File: src/rtl/uart_transmitter_if.sv
// Byte handshake between a client and uart_transmitter.
// The client drives i_valid/i_bin and the transmitter drives o_ready.
interface uart_transmitter_if;
  logic       i_valid;
  logic [7:0] i_bin;
  logic       o_ready;

  modport master (output i_valid, output i_bin, input o_ready);
  modport slave  (input i_valid, input i_bin, output o_ready);
endinterface

File: src/rtl/uart_transmitter.sv
// UART transmitter: 8N1, LSB first, idle-high line; UART_TX_PARITY_EN adds an even-parity bit.
// Latency: start bit on the cycle after accept, each bit BAUD_PERIOD cycles, o_done on the first IDLE cycle.
// Backpressure: o_ready only in IDLE; valid while busy is ignored, with no queueing.
module uart_transmitter #(
  parameter int BAUD_RATE = 115200,
  parameter int CLK_FREQ  = 25000000
) (
  input  logic              i_clk,
  input  logic              i_rst,
  uart_transmitter_if.slave tx_if,
  output logic              o_uart,
  output logic              o_busy,
  output logic              o_done
);
  localparam int BAUD_PERIOD = CLK_FREQ / BAUD_RATE;
  localparam int CNT_W       = $clog2(BAUD_PERIOD) + 1;
  localparam logic [CNT_W-1:0] CNT_RELOAD = CNT_W'(BAUD_PERIOD - 1);

`ifdef UART_TX_PARITY_EN
  typedef enum logic [2:0] {IDLE, START, DATA, PARITY, STOP} state_t;
`else
  typedef enum logic [2:0] {IDLE, START, DATA, STOP} state_t;
`endif

  state_t           state_q, state_d;
  logic [CNT_W-1:0] cnt_q, cnt_d;
  logic [2:0]       idx_q, idx_d;
  logic [7:0]       shift_q, shift_d;
  logic             uart_q, uart_d;
  logic             busy_q, busy_d;
  logic             done_q, done_d;
`ifdef UART_TX_PARITY_EN
  logic             parity_q, parity_d;
`endif

  logic accept;
  logic bit_end;

  assign tx_if.o_ready = (state_q == IDLE) && !i_rst;
  assign accept        = tx_if.i_valid && tx_if.o_ready;
  assign bit_end       = (cnt_q == '0);

  // uart_d always carries the level of the bit that starts next cycle, so the line is a clean flop.
  always_comb begin
    state_d  = state_q;
    cnt_d    = cnt_q;
    idx_d    = idx_q;
    shift_d  = shift_q;
    uart_d   = uart_q;
    done_d   = 1'b0;
`ifdef UART_TX_PARITY_EN
    parity_d = parity_q;
`endif
    if (state_q != IDLE) begin
      cnt_d = bit_end ? CNT_RELOAD : cnt_q - 1'b1;
    end

    unique case (state_q)
      IDLE: begin
        uart_d = 1'b1;
        if (accept) begin
          state_d  = START;
          shift_d  = tx_if.i_bin;
          cnt_d    = CNT_RELOAD;
          idx_d    = '0;
          uart_d   = 1'b0;
`ifdef UART_TX_PARITY_EN
          parity_d = ^tx_if.i_bin;
`endif
        end
      end
      START: begin
        if (bit_end) begin
          state_d = DATA;
          idx_d   = '0;
          uart_d  = shift_q[0];
        end
      end
      DATA: begin
        if (bit_end) begin
          shift_d = {1'b0, shift_q[7:1]};
          if (idx_q == 3'd7) begin
`ifdef UART_TX_PARITY_EN
            state_d = PARITY;
            uart_d  = parity_q;
`else
            state_d = STOP;
            uart_d  = 1'b1;
`endif
          end else begin
            idx_d  = idx_q + 3'd1;
            uart_d = shift_q[1];
          end
        end
      end
`ifdef UART_TX_PARITY_EN
      PARITY: begin
        if (bit_end) begin
          state_d = STOP;
          uart_d  = 1'b1;
        end
      end
`endif
      STOP: begin
        if (bit_end) begin
          state_d = IDLE;
          uart_d  = 1'b1;
          done_d  = 1'b1;
        end
      end
      default: begin
        state_d = IDLE;
        uart_d  = 1'b1;
      end
    endcase

    busy_d = (state_d != IDLE);
  end

  always_ff @(posedge i_clk) begin
    if (i_rst) begin
      state_q  <= IDLE;
      cnt_q    <= '0;
      idx_q    <= '0;
      shift_q  <= '0;
      uart_q   <= 1'b1;
      busy_q   <= 1'b0;
      done_q   <= 1'b0;
`ifdef UART_TX_PARITY_EN
      parity_q <= 1'b0;
`endif
    end else begin
      state_q  <= state_d;
      cnt_q    <= cnt_d;
      idx_q    <= idx_d;
      shift_q  <= shift_d;
      uart_q   <= uart_d;
      busy_q   <= busy_d;
      done_q   <= done_d;
`ifdef UART_TX_PARITY_EN
      parity_q <= parity_d;
`endif
    end
  end

  assign o_uart = uart_q;
  assign o_busy = busy_q;
  assign o_done = done_q;

endmodule
File: src/flat_wrapper.sv
// flat-port wrapper written by rule: the top's interface ports become plain ports
module uart_transmitter_flat 
#(
  parameter int BAUD_RATE = 115200,
  parameter int CLK_FREQ  = 25000000
)
  (i_clk, i_rst, o_uart, o_busy, o_done, tx_if_i_valid, tx_if_i_bin, tx_if_o_ready);
  uart_transmitter_if tx_if_i ();
  input  logic i_clk;
  input  logic i_rst;
  output logic o_uart;
  output logic o_busy;
  output logic o_done;
  input wire logic [$bits(tx_if_i.i_valid)-1:0] tx_if_i_valid;
  input wire logic [$bits(tx_if_i.i_bin)-1:0] tx_if_i_bin;
  output wire logic [$bits(tx_if_i.o_ready)-1:0] tx_if_o_ready;
  assign tx_if_i.i_valid = tx_if_i_valid;
  assign tx_if_i.i_bin = tx_if_i_bin;
  assign tx_if_o_ready = tx_if_i.o_ready;
  uart_transmitter #(.BAUD_RATE(BAUD_RATE), .CLK_FREQ(CLK_FREQ)) u_core (.i_clk(i_clk), .i_rst(i_rst), .tx_if(tx_if_i), .o_uart(o_uart), .o_busy(o_busy), .o_done(o_done));
endmodule
File: config.mk
export PLATFORM = asap7
export DESIGN_NAME = uart_transmitter_flat
export DESIGN_NICKNAME = d
export VERILOG_FILES = /design/src/rtl/uart_transmitter_if.sv /design/src/rtl/uart_transmitter.sv /design/src/flat_wrapper.sv
export SDC_FILE = /design/constraint.sdc
export NUM_CORES = 1
export LEC_CHECK = 0
export ABC_AREA = 1
export BUFFER_PORTS_ARGS = -buffer_cell BUFx3_ASAP7_75t_R
export CAP_MARGIN = 20
export CORE_ASPECT_RATIO = 0.9
export CORE_MARGIN = 1
export CORE_UTILIZATION = 59
export CORNER = TC
export CTS_CLUSTER_DIAMETER = 25
export DETAILED_ROUTE_END_ITERATION = 10
export GPL_TIMING_DRIVEN = 0
export HOLD_SLACK_MARGIN = 10.0
export MAX_ROUTING_LAYER = M5
export PLACE_DENSITY = 0.81
export SYNTH_ARGS = -nofsm -noshare
export SYNTH_HDL_FRONTEND = slang
export SYNTH_SLANG_ARGS = --single-unit
File: constraint.sdc
# times in ps, capacitances in fF
create_clock -name i_clk -period 340 [get_ports i_clk]
set_input_delay 34 -clock i_clk [delete_from_list [all_inputs] [get_ports i_clk]]
set_output_delay 34 -clock i_clk [all_outputs]
set_load 2 [all_outputs]
* After elaboration in Yosys (flattened, before gate mapping)
Cells that the tools add are included.
** Storage, ports and cells
- Output and inout bits :: 4
- Logic and storage cells :: 57
- Input port bits :: 11
- Register bits after elaboration :: 26
** Operators by class
- Reduce and logical (&&, ||, !) cells :: 13
- Bitwise operators :: 1
- Mux-type cells :: 25
- Equality and inequality tests :: 9
- $add $sub $neg :: 2
** Operator list (count)
- $mux W9 :: 4
- $mux W3 :: 9
- $mux W8 :: 2
- $pmux W8 S2 :: 1
- $pmux W3 S4 :: 1
- $logic_not A9 Y1 :: 1
- $pmux W3 S3 :: 1
- $reduce_bool A3 Y1 :: 3
- $sub A9 B1 Y9 const B :: 1
- $ne A2 B1 Y1 const B :: 4
- $eq A3 B2 Y1 const B :: 2
- $mux W1 :: 6
- $reduce_and A3 Y1 :: 2
- $reduce_and A5 Y1 :: 1
- $pmux W1 S4 :: 1
- $add A3 B1 Y3 const B :: 1
- $eq A3 B1 Y1 const B :: 1
- $eq A3 B3 Y1 const B :: 1
- $logic_not A3 Y1 :: 1
- $logic_and A1 B1 Y1 :: 2
- $ne A2 B2 Y1 const B :: 1
- $reduce_bool A2 Y1 :: 1
- $reduce_or A2 Y1 :: 1
- $logic_not A1 Y1 :: 1
- $not A1 Y1 :: 1

* Longest topological paths before layout
Gate-level depths: netlist of the first run.
- Depth in word-level cells :: 6
- Mapped depth :: 9
- Mapped depth without buffers :: 7

* Least setup slack after synthesis of the first run
No wires, ideal clock.
- Path kind :: flip-flop to flip-flop
- Start point :: register u_core.state_q[1]
- End point :: register u_core.shift_q[7]
- Cell stages (with the launch flop) :: 9
- Setup time :: 21.5 ps
- Required time :: 318.5 ps
- Path buffers :: 1
- Slack :: 92.3 ps
- Clock period less this slack :: 247.7 ps
- Arrival :: 226.2 ps
- Path through :: DFFHQNx1 -> INVx2 -> NAND2x2 -> INVx1 -> OAI21x1 -> NAND2x2 -> BUFx6f -> OAI21x1 -> AOI21x1
** On the way
- Longest elaborated chain between the ends :: 5
- Elaborated cells on any way between the ends :: 9
- Classes of those cells :: eq/ne: 3; mux: 1; reduce/logical: 5
** RTL lines
- start, declared :: line uart_transmitter.sv:25 : state_t state_q, state_d;
- start signal, assigned :: line uart_transmitter.sv:133 : state_q <= state_d;
- $logic_not A3 Y1 :: line uart_transmitter.sv:39, uart_transmitter.sv:58
- $logic_and A1 B1 Y1 :: line uart_transmitter.sv:39 : assign tx_if.o_ready = (state_q == IDLE) && !i_rst;
- $logic_and A1 B1 Y1 :: line uart_transmitter.sv:40 : assign accept = tx_if.i_valid && tx_if.o_ready;
- $ne A2 B1 Y1 (no source line)
- $reduce_and A3 Y1 (no source line)
- end signal, assigned :: line uart_transmitter.sv:136 : shift_q <= shift_d;
- end, declared :: line uart_transmitter.sv:28 : logic [7:0] shift_q, shift_d;
Parallel ways exist; a longest one is shown, timed or not.
A chain may end at the register's enable or synchronous reset.

* Worst setup path in the final report of the first run
- Start point :: register u_core.state_q[1]
- End point :: register u_core.idx_q[1]
** On the way
- Longest elaborated chain between the ends :: 5
- Elaborated cells on any way between the ends :: 12
- Classes of those cells :: eq/ne: 6; mux: 1; reduce/logical: 5
** RTL lines
- $logic_not A3 Y1 :: line uart_transmitter.sv:39, uart_transmitter.sv:58
- $logic_and A1 B1 Y1 :: line uart_transmitter.sv:39
- $logic_and A1 B1 Y1 :: line uart_transmitter.sv:40
- $ne A2 B1 Y1 (no source line)
- $reduce_and A5 Y1 (no source line)
- end signal, assigned :: line uart_transmitter.sv:135 : idx_q <= idx_d;
- end, declared :: line uart_transmitter.sv:27 : logic [2:0] idx_q, idx_d;
Parallel ways exist; a longest one is shown, timed or not.

==> results of run 1 <==
## through the flow
step | hold WS (ps) | worst slack, ps | power, mW | instance area (um^2)
2_1_floorplan | 43.93 | 92.26 | 0.2796 | 23.26
3_3_place_gp | 52.14 | 74.66 | 0.2977 | 25.62
3_5_place_dp | 52.30 | 68.59 | 0.3015 | 25.62
4_1_cts | 14.31 | 60.83 | 0.3482 | 26.26
5_1_grt | 14.91 | 47.30 | 0.3586 | 26.26
6_report | 14.43 | 60.31 | 0.3473 | 26.26
## area by class of cell
| type | count | share of cell area, % |
|---|---|---|
| clock buffer | 4 | 1.610 |
| buffer | 7 | 2.943 |
| sequential | 25 | 27.76 |
| inverter | 31 | 5.552 |
| tap | 42 | 4.664 |
| timing repair buffer | 16 | 5.164 |
| multi-input combinational | 128 | 52.30 |
## placed cells by master (no fill, tap or decap), drive strengths merged
master,n
AND2,6
AND3,5
AND4,1
AO21,16
AOI21,21
BUF,27
DFFHQN,25
INV,31
NAND2,17
NAND3,13
NOR2,20
NOR3,1
OA21,3
OAI21,19
OR2,1
OR3,5
## registers in the layout, indices dropped and copies added, names as in the netlist
signal / flops
u_core.state_q: 2
u_core.shift_q: 8
u_core.idx_q: 3
u_core.cnt_q: 9
u_core.o_busy: 1
u_core.o_uart: 1
u_core.o_done: 1
## cell families after synthesis
| logic type | Yosys count |
|---|---|
| AND/OR/NAND/NOR | 69 |
| flip-flops | 25 |
| buffers and inverters | 38 |
| AO/OA/AOI/OAI | 59 |
## tightest hold or removal path, delay by kind of cell
kind | cells | cell delay, ps
AOI/OAI and AO/OA | 1 | 11
buffers and inverters | 2 | 31
and+or+nand+nor | 1 | 12
## report_power, final
| part | switching (mW) | internal [mW] | total, mW |
|---|---|---|---|
| logic | 0.110 | 0.0601 | 0.170 |
| clock network | 0.0270 | 0.0215 | 0.0485 |
| registers | 0.0154 | 0.114 | 0.129 |
## worst min path at each step
| stage | end | slack (ps) | cells after the start |
|---|---|---|---|
| final | u_core.shift_q[7]$_SDFFE_PP0P_ | 14 | 4 |
| after global routing | u_core.shift_q[7]$_SDFFE_PP0P_ | 15 | 4 |
| after CTS | u_core.shift_q[7]$_SDFFE_PP0P_ | 14 | 4 |
| after detailed placement | u_core.cnt_q[7]$_SDFF_PP0_ | 52 | 2 |
| after global placement | u_core.cnt_q[7]$_SDFF_PP0_ | 52 | 2 |
| after floorplan | u_core.shift_q[7]$_SDFFE_PP0P_ | 44 | 2 |
## Yosys cell counts
master | n | area share [%]
INVx1 | 26 | 4.9
DFFHQNx1 | 25 | 31
AOI21x1 | 21 | 11
NOR2x1 | 19 | 7.1
OAI21x1 | 19 | 9.5
AO21x1 | 16 | 6.0
NAND2x1 | 14 | 5.3
NAND3x1 | 13 | 9.0
AND2x2 | 5 | 1.9
AND3x1 | 5 | 1.9
OR3x1 | 5 | 1.9
INVx2 | 4 | 1.0
BUFx2 | 3 | 0.94
BUFx6f | 3 | 1.9
NAND2x2 | 3 | 1.9
OA21x2 | 3 | 1.3
AND2x4 | 1 | 0.63
AND4x1 | 1 | 0.44
BUFx4f | 1 | 0.50
INVx4 | 1 | 0.38
NOR2x2 | 1 | 0.63
NOR3x1 | 1 | 0.69
OR2x2 | 1 | 0.38
## what timing repair did
action	in CTS	in global routing
hold buffers	3	0
hold endpoints to repair	8	0
resized for setup	0	0
## per-layer routing
metal / routed length (um) / global-route usage (%)
M2: 151 / 16.93
M3: 211 / 16.95
M5: 9 / 1.864
M6: 0 / -
M4: 28 / 2.233
M7: 0 / -
==> results.ini, run 1 <==
[outcome]
status = finished, final reports clean

[setup_path]
crit_required_ps = 376
arrival_ps = 316
worstReg2RegEnd = u_core.idx_q[1]$_SDFFE_PP0P_
slowest_stage = DFFHQNx1
worst_setup_path_start_kind = flop
path_class = flop to flop
reg2reg_setup_slack_ps = 60
critPathCapture = u_core.idx_q[1]$_SDFFE_PP0P_
max_stage_delay_ps = 84
reg2reg_from = u_core.state_q[1]$_SDFF_PP0_
endpoint_kind = flop
crit_family = flip-flops
worst-path-buf-inv = 3
cp-startpoint = u_core.state_q[1]$_SDFF_PP0_
path_max_fanout = 10
path_cells = INVx2 > NAND2x2 > INVx1 > OAI21x1 > NAND2x2 > BUFx6f > OAI21x1 > AOI21x1
r2r_cells = 8
cp.depth = 8

[timing]
finalCritPeriodShare_pct = 82.26
fmax_ghz = 3.575
drv_slew = 0
fin_tns_setup_ps = 0
skew_ps = 5.844
worst_pin_slew_ps = 68.03
final_hold_viol_count = 0
finalSetupViolations = 0
rsz0062_at_grt = no
relSlewSlack_pct = 78.74
fin_crit_ps = 279.7

[min_path]
min-delay-start = tx_if_i_bin[7]
holdCritPathClass = primary input to flop

[layout]
fillers = 193
final_core_util_pct = 70.30
area_growth_pct = 12.92
multi_input_area_um2 = 13.73
drive_above_1_share_pct = 21.80
fin_nets = 223
diodes = 0
ff_latch_area_um2 = 7.290
fin_cells = 253

[floorplanning]
dieArea_um2 = 68.55
rows = 21
start_util_pct = 62.26
die_w_um = 8.617
pin_count = 15
core_area_um2 = 37.35
die_height_um = 7.955

[global_routing]
grt_max_degree = 15
grt_pass1_vias = 1519
track_usage_pct = 10.26
grt-ovfl-total = 0
grt_pass1_wl_um = 678

[cts]
postCtsSetupRepairBufs = 0
cts_htree_levels = 1
clkSlewWorstSetupHoldPaths_ps = 46
clock_path_buffers = 2
root_buffer = BUFx2
cts_buffers = 3
cts.sinks = 25
cts_tree = built
clk_latency_ps = 52

[place]
numPortBuffers = 13
dp.cells = 246
gp_congestion = 0.5683
dp_hpwl_um = 307.7

[synth]
synth_compound_area_share_pct = 27.40
yosysWarnings = 1
synth.avg_cell_area_um2 = 0.1218
syn-cell-area_um2 = 23.26
yosys.area_share.simple_pct = 31.66
synthXorXnorAreaFrac_pct = 0
postSynthCellCount = 191
ys_seq_elements = 25
synth_nets = 202
synth-adder-area-share_pct = 0
synth-seq-area-share_pct = 31.35
synth_comb_area_leader = simple AND/OR/NAND/NOR gates
synthDistinctLibCells = 23

[drt]
ant_nets = 0
drt_iter0_drc = 39
wl_um = 400
drt-pass1-iter-count = 2
vias = 1637
avgViaCountPerCell = 6.470
route.detailed.drc = 0
wl_per_cell_um = 1.581

[run]
drv_cap = 0

[pwr]
leakage_nw = 21.62
pwr_density_cell_nw_per_um2 = 13230
ir_drop_v = 0.004308

Note: power is estimated with default switching activity, not from simulation.
==> run 2: changes to the inputs <==
--- a/config.mk
+++ b/config.mk
@@ -10,14 +10,14 @@
 export CAP_MARGIN = 20
 export CORE_ASPECT_RATIO = 0.9
 export CORE_MARGIN = 1
-export CORE_UTILIZATION = 59
+export CORE_UTILIZATION = 53
 export CORNER = TC
 export CTS_CLUSTER_DIAMETER = 25
 export DETAILED_ROUTE_END_ITERATION = 10
 export GPL_TIMING_DRIVEN = 0
 export HOLD_SLACK_MARGIN = 10.0
 export MAX_ROUTING_LAYER = M5
-export PLACE_DENSITY = 0.81
+export PLACE_DENSITY = 0.77
 export SYNTH_ARGS = -nofsm -noshare
 export SYNTH_HDL_FRONTEND = slang
 export SYNTH_SLANG_ARGS = --single-unit
==> constraint.sdc (replaced) <==
# times in ps, capacitances in fF
create_clock -name i_clk -period 240 [get_ports i_clk]
set_input_delay 24 -clock i_clk [delete_from_list [all_inputs] [get_ports i_clk]]
set_output_delay 24 -clock i_clk [all_outputs]
set_load 2 [all_outputs]
==> results.ini, run 2 (synthesis gave the netlist of run 1 again) <==
[min_path]
holdPathEnd = u_core.shift_q[5]$_SDFFE_PP0P_
hold_depth = 4
holdCritPathClass = primary input to flop
min-delay-start = tx_if_i_bin[5]

[setup_path]
cp-startpoint = u_core.state_q[0]$_SDFF_PP0_
reg2reg_from = u_core.state_q[0]$_SDFF_PP0_
crit_family = buffers and inverters
path_max_fanout = 6
worstReg2RegEnd = u_core.shift_q[1]$_SDFFE_PP0P_
r2r_cells = 9
path_cells = BUFx6f > AND2x4 > INVx4 > AOI21x1 > INVx2 > NAND2x2 > BUFx6f > OAI21x1 > AOI21x1
arrival_ps = 277
path_class = flop to flop
endpoint_kind = flop
crit_required_ps = 276
slowest_stage = DFFHQNx1
worst_setup_path_start_kind = flop
worst-path-buf-inv = 4
reg2reg_setup_slack_ps = -0.9
max_stage_delay_ps = 63

[timing]
skew_ps = 6.358
setup_ws_ps = -0.9316
finalCritPeriodShare_pct = 100.4
fmax_ghz = 4.151
rsz0062_at_grt = yes
drv_slew = 0
whs_ps = 10.62
finalSetupViolations = 5
fin_crit_ps = 240.9
final_hold_viol_count = 0
relSlewSlack_pct = 78.46
fin_tns_setup_ps = -3.398
worst_pin_slew_ps = 68.92

[cts]
cts_tree = built
clk_latency_ps = 53
cts.sinks = 25
clock_path_buffers = 2
cts_htree_levels = 1
root_buffer = BUFx2
clkSlewWorstSetupHoldPaths_ps = 49
cts_buffers = 3

[layout]
reg_top3 = u_core.cnt_q: 9 flops, u_core.shift_q: 8 flops, u_core.idx_q: 3 flops
mostFrequentLayoutCells = BUFx3 (32), INVx1 (24), DFFHQNx1 (24), AOI21x1 (21)
drive_above_1_share_pct = 32.34
diodes = 0
area_growth_pct = 24.20
mostFrequentLayoutCell = BUFx3
fin_nets = 247
largest_reg_flops = 9
top_register = u_core.cnt_q

[global_routing]
grt_pass1_wl_um = 715
grt_pass1_vias = 1632
track_usage_pct = 9.707
grt-ovfl-total = 0
grt_max_degree = 16

[floorplanning]
pin_count = 15
core_area_um2 = 41.06
die_height_um = 8.284
die_w_um = 8.982
rows = 22
dieArea_um2 = 74.41
start_util_pct = 56.64

[drt]
wl_per_cell_um = 1.495
drt_iter0_drc = 40
ant_nets = 0
drt-pass1-iter-count = 3
route.detailed.drc = 0
avgViaCountPerCell = 6.090
wl_um = 417
vias = 1699

[place]
numPortBuffers = 13
gp_congestion = 0.5308
dp_hpwl_um = 288.2

[pwr]
leakage_nw = 25.98
pwr_density_cell_nw_per_um2 = 19670
ir_drop_v = 0.007542

[outcome]
violations = setup timing
status = finished, violations left

[run]
drv_cap = 0

-- run 2: changes by cell type in the layout (fill, tap and decap cells not counted), sizes merged --
cell  before  now
BUF       27   51
-- run 2: worst reg2reg max path: cells and delay by family, from the launching register on --
kind | cells | stage delay (ps)
AOI/OAI and AO/OA | 3 | 49
buffers and inverters | 4 | 72
DFF | 1 | 63
and+or+nand+nor | 2 | 41
-- run 2: how the worst max path moves through the flow --
stage / slack, ps / cells past startpoint / end
2_1_floorplan: 0.2 / 8 / u_core.shift_q[7]$_SDFFE_PP0P_
3_3_place_gp: -13 / 8 / u_core.shift_q[7]$_SDFFE_PP0P_
3_5_place_dp: -16 / 8 / u_core.shift_q[5]$_SDFFE_PP0P_
4_1_cts: 0.05 / 9 / u_core.idx_q[1]$_SDFFE_PP0P_
5_1_grt: -10 / 8 / u_core.idx_q[1]$_SDFFE_PP0P_
6_report: -0.9 / 9 / u_core.shift_q[1]$_SDFFE_PP0P_
-- run 2: metrics by stage --
stage	setup WS [ps]	instance area (um^2)	power, mW	utilization (%)	instances
2_1_floorplan	0.2458	23.28	0.3965	-	191
3_3_place_gp	-13.47	25.70	0.4225	62.61	248
3_5_place_dp	-16.22	25.70	0.4265	62.61	248
4_1_cts	0.04821	28.36	0.5513	69.07	275
5_1_grt	-9.588	28.88	0.5860	70.35	279
6_report	-0.9316	28.88	0.5680	70.35	279
-- run 2: power by group --
group | internal, mW | total [mW] | switching, mW
logic | 0.119 | 0.294 | 0.175
registers | 0.161 | 0.179 | 0.0178
clock network | 0.0542 | 0.0951 | 0.0408
total | 0.335 | 0.568 | 0.233
-- run 2: cell type report --
type | instances | area (um^2)
multi-input cells | 128 | 13.91
fillers | 199 | 12.17
flip-flops and latches | 25 | 7.305
repair buffers | 40 | 3.441
inverters | 31 | 1.502
well taps | 44 | 1.283
plain buffers | 7 | 0.7873
clock buffers | 4 | 0.6561
-- run 2: timing repair --
item	in CTS	in global routing
endpoints found under the hold margin	16	0
setup buffers	14	4
setup endpoints to repair	17	13
gates resized for setup	6	3
pin swaps	5	5
cloned	1	0
hold buffers	8	0
-- run 2: routing by layer --
layer / part of all wire, % / GRT usage [%] / routed length, um
M7: 0 / - / 0
M6: 0 / - / 0
M5: 2.4 / 1.947 / 10
M4: 7.7 / 2.486 / 32
M3: 51 / 14.79 / 214
M2: 38 / 16.88 / 160
==> run 3: changes to the inputs <==
--- a/config.mk
+++ b/config.mk
@@ -10,14 +10,14 @@
 export CAP_MARGIN = 20
 export CORE_ASPECT_RATIO = 0.9
 export CORE_MARGIN = 1
-export CORE_UTILIZATION = 53
+export CORE_UTILIZATION = 26
 export CORNER = TC
+export CTS_BUF_LIST = BUFx16f_ASAP7_75t_R
 export CTS_CLUSTER_DIAMETER = 25
 export DETAILED_ROUTE_END_ITERATION = 10
 export GPL_TIMING_DRIVEN = 0
 export HOLD_SLACK_MARGIN = 10.0
 export MAX_ROUTING_LAYER = M5
-export PLACE_DENSITY = 0.77
 export SYNTH_ARGS = -nofsm -noshare
 export SYNTH_HDL_FRONTEND = slang
 export SYNTH_SLANG_ARGS = --single-unit
==> results.ini, run 3 (synthesis gave the netlist of run 1 again) <==
[timing]
fin_crit_ps = 232.3
fmax_ghz = 4.306
relSlewSlack_pct = 78.89
final_hold_viol_count = 0
finalCritPeriodShare_pct = 96.77
finalSetupViolations = 0
whs_ps = 9.574
rsz0062_at_grt = yes
skew_ps = 2.248
worst_pin_slew_ps = 67.54
drv_slew = 0

[drt]
wl_per_cell_um = 1.423
vias = 1622
drt_iter0_drc = 12
ant_nets = 0
wl_um = 414
drt-pass1-iter-count = 2
avgViaCountPerCell = 5.574
route.detailed.drc = 0

[run]
drv_cap = 0

[cts]
cts_tree = built
cts_htree_levels = 1
clock_path_buffers = 2
cts_buffers = 3
clkSlewWorstSetupHoldPaths_ps = 13
cts.sinks = 25
root_buffer = BUFx16f
clk_latency_ps = 38

[setup_path]
path_class = flop to flop
path_max_fanout = 5
endpoint_kind = flop
worst_setup_path_start_kind = flop
r2r_cells = 9
worstReg2RegEnd = u_core.shift_q[1]$_SDFFE_PP0P_
crit_required_ps = 263
arrival_ps = 255
reg2reg_setup_slack_ps = 8
reg2reg_from = u_core.state_q[0]$_SDFF_PP0_

[global_routing]
grt_pass1_vias = 1520
track_usage_pct = 5.212
grt_max_degree = 15
grt_pass1_wl_um = 676
grt-ovfl-total = 0

[layout]
mostFrequentLayoutCell = BUFx3
mostFrequentLayoutCells = BUFx3 (31), DFFHQNx1 (24), INVx1 (23), AOI21x1 (21), OAI21x1 (19)
top_register = u_core.cnt_q
multi_input_area_um2 = 13.91
fin_nets = 239
ff_latch_area_um2 = 7.305
reg_top3 = u_core.cnt_q: 9 flops, u_core.shift_q: 8 flops, u_core.idx_q: 3 flops
drive_above_1_share_pct = 30.40
largest_reg_flops = 9
area_growth_pct = 25.77
fillers = 414
diodes = 0

[pwr]
leakage_nw = 25.72
power_uw = 620.0
ir_drop_v = 0.004818
pwr_density_cell_nw_per_um2 = 21200

[floorplanning]
die_w_um = 11.97
dieArea_um2 = 131.3
rows = 32
pin_count = 15
start_util_pct = 27.09
die_height_um = 10.97
core_area_um2 = 85.85

[outcome]
status = finished, final reports clean

[min_path]
holdCritPathClass = primary input to flop
holdPathEnd = u_core.shift_q[7]$_SDFFE_PP0P_
hold_depth = 3
min-delay-start = tx_if_i_bin[7]

[place]
dp_hpwl_um = 299.6
numPortBuffers = 13
gp_congestion = 0.5283

run 3: changes by cell type in the layout (fill, tap and decap cells not counted):
| cell | before | now |
|---|---|---|
| BUFx16f | 0 | 3 |
| BUFx2 | 13 | 3 |
| BUFx24 | 1 | 0 |
| BUFx3 | 32 | 31 |
| INVx1 | 24 | 23 |
| INVx2 | 5 | 8 |
| INVx3 | 1 | 0 |
| INVx4 | 1 | 0 |
| INVx5 | 0 | 1 |
| NAND2x1 | 11 | 12 |
| NAND2x2 | 6 | 5 |
| NOR2x1 | 19 | 18 |
| NOR2x2 | 1 | 2 |
run 3: area by class of cell:
class / instances / share of cell area [%]
Multi-Input combinational cell: 128 / 47.56
Sequential cell: 25 / 24.98
Timing Repair Buffer: 32 / 9.721
Tap cell: 64 / 6.381
Inverter: 31 / 5.184
Clock buffer: 3 / 3.290
Buffer: 7 / 2.692
Clock inverter: 1 / 0.1994
run 3: per-stage QoR:
step	TNS [ps]	instance area, um^2	cells	util, %	setup slack [ps]
6_report	0	29.25	291	34.07	7.742
5_1_grt	-1.859	29.25	291	34.07	-1.160
4_1_cts	0	27.91	279	32.51	0.2111
3_5_place_dp	-191.1	26.29	268	30.62	-17.73
3_3_place_gp	-175.7	26.29	268	30.62	-16.32
2_1_floorplan	0	23.28	191	-	0.2458
run 3: what timing repair did:
item | CTS | global route
setup buffers | 6 | 11
hold buffers | 1 | 0
resized for setup | 0 | 10
setup endpoints to repair | 12 | 12
pin swaps | 1 | 10
endpoints found under the hold margin | 6 | 0
cloned | 0 | 1
run 3: worst max-delay path, stage by stage (launching register included):
cell and delay [ps]:
DFFHQNx1 53, BUFx6f 22, AND2x4 23, INVx5 11
AOI21x1 25, INVx2 15, NAND2x2 17, BUFx6f 23
OAI21x1 11, AOI21x1 13
run 3: worst max-delay path by stage:
stage	slack [ps]	cells after the start	to	startpoint
final	8	9	u_core.shift_q[1]$_SDFFE_PP0P_	u_core.state_q[0]$_SDFF_PP0_
after global routing	-1	9	u_core.idx_q[2]$_SDFFE_PP0P_	u_core.state_q[0]$_SDFF_PP0_
after global placement	-16	8	u_core.shift_q[3]$_SDFFE_PP0P_	u_core.cnt_q[0]$_SDFF_PP0_
after CTS	0.2	8	u_core.shift_q[6]$_SDFFE_PP0P_	u_core.cnt_q[1]$_SDFF_PP0_
after detailed placement	-18	8	u_core.shift_q[3]$_SDFFE_PP0P_	u_core.cnt_q[0]$_SDFF_PP0_
after floorplan	0.2	8	u_core.shift_q[7]$_SDFFE_PP0P_	u_core.cnt_q[0]$_SDFF_PP0_
run 3: report_power, final:
part / internal [mW] / leakage (nW) / switching (mW)
registers: 0.164 / 5.62 / 0.0175
logic: 0.127 / 18.5 / 0.176
clock network: 0.0879 / 1.59 / 0.0473
run 3: layer usage:
| metal | wire [um] | global-route usage (%) |
|---|---|---|
| M6 | 0 | - |
| M7 | 0 | - |
| M3 | 197 | 7.578 |
| M2 | 182 | 9.712 |
| M5 | 5 | 0.9102 |
| M4 | 29 | 1.376 |
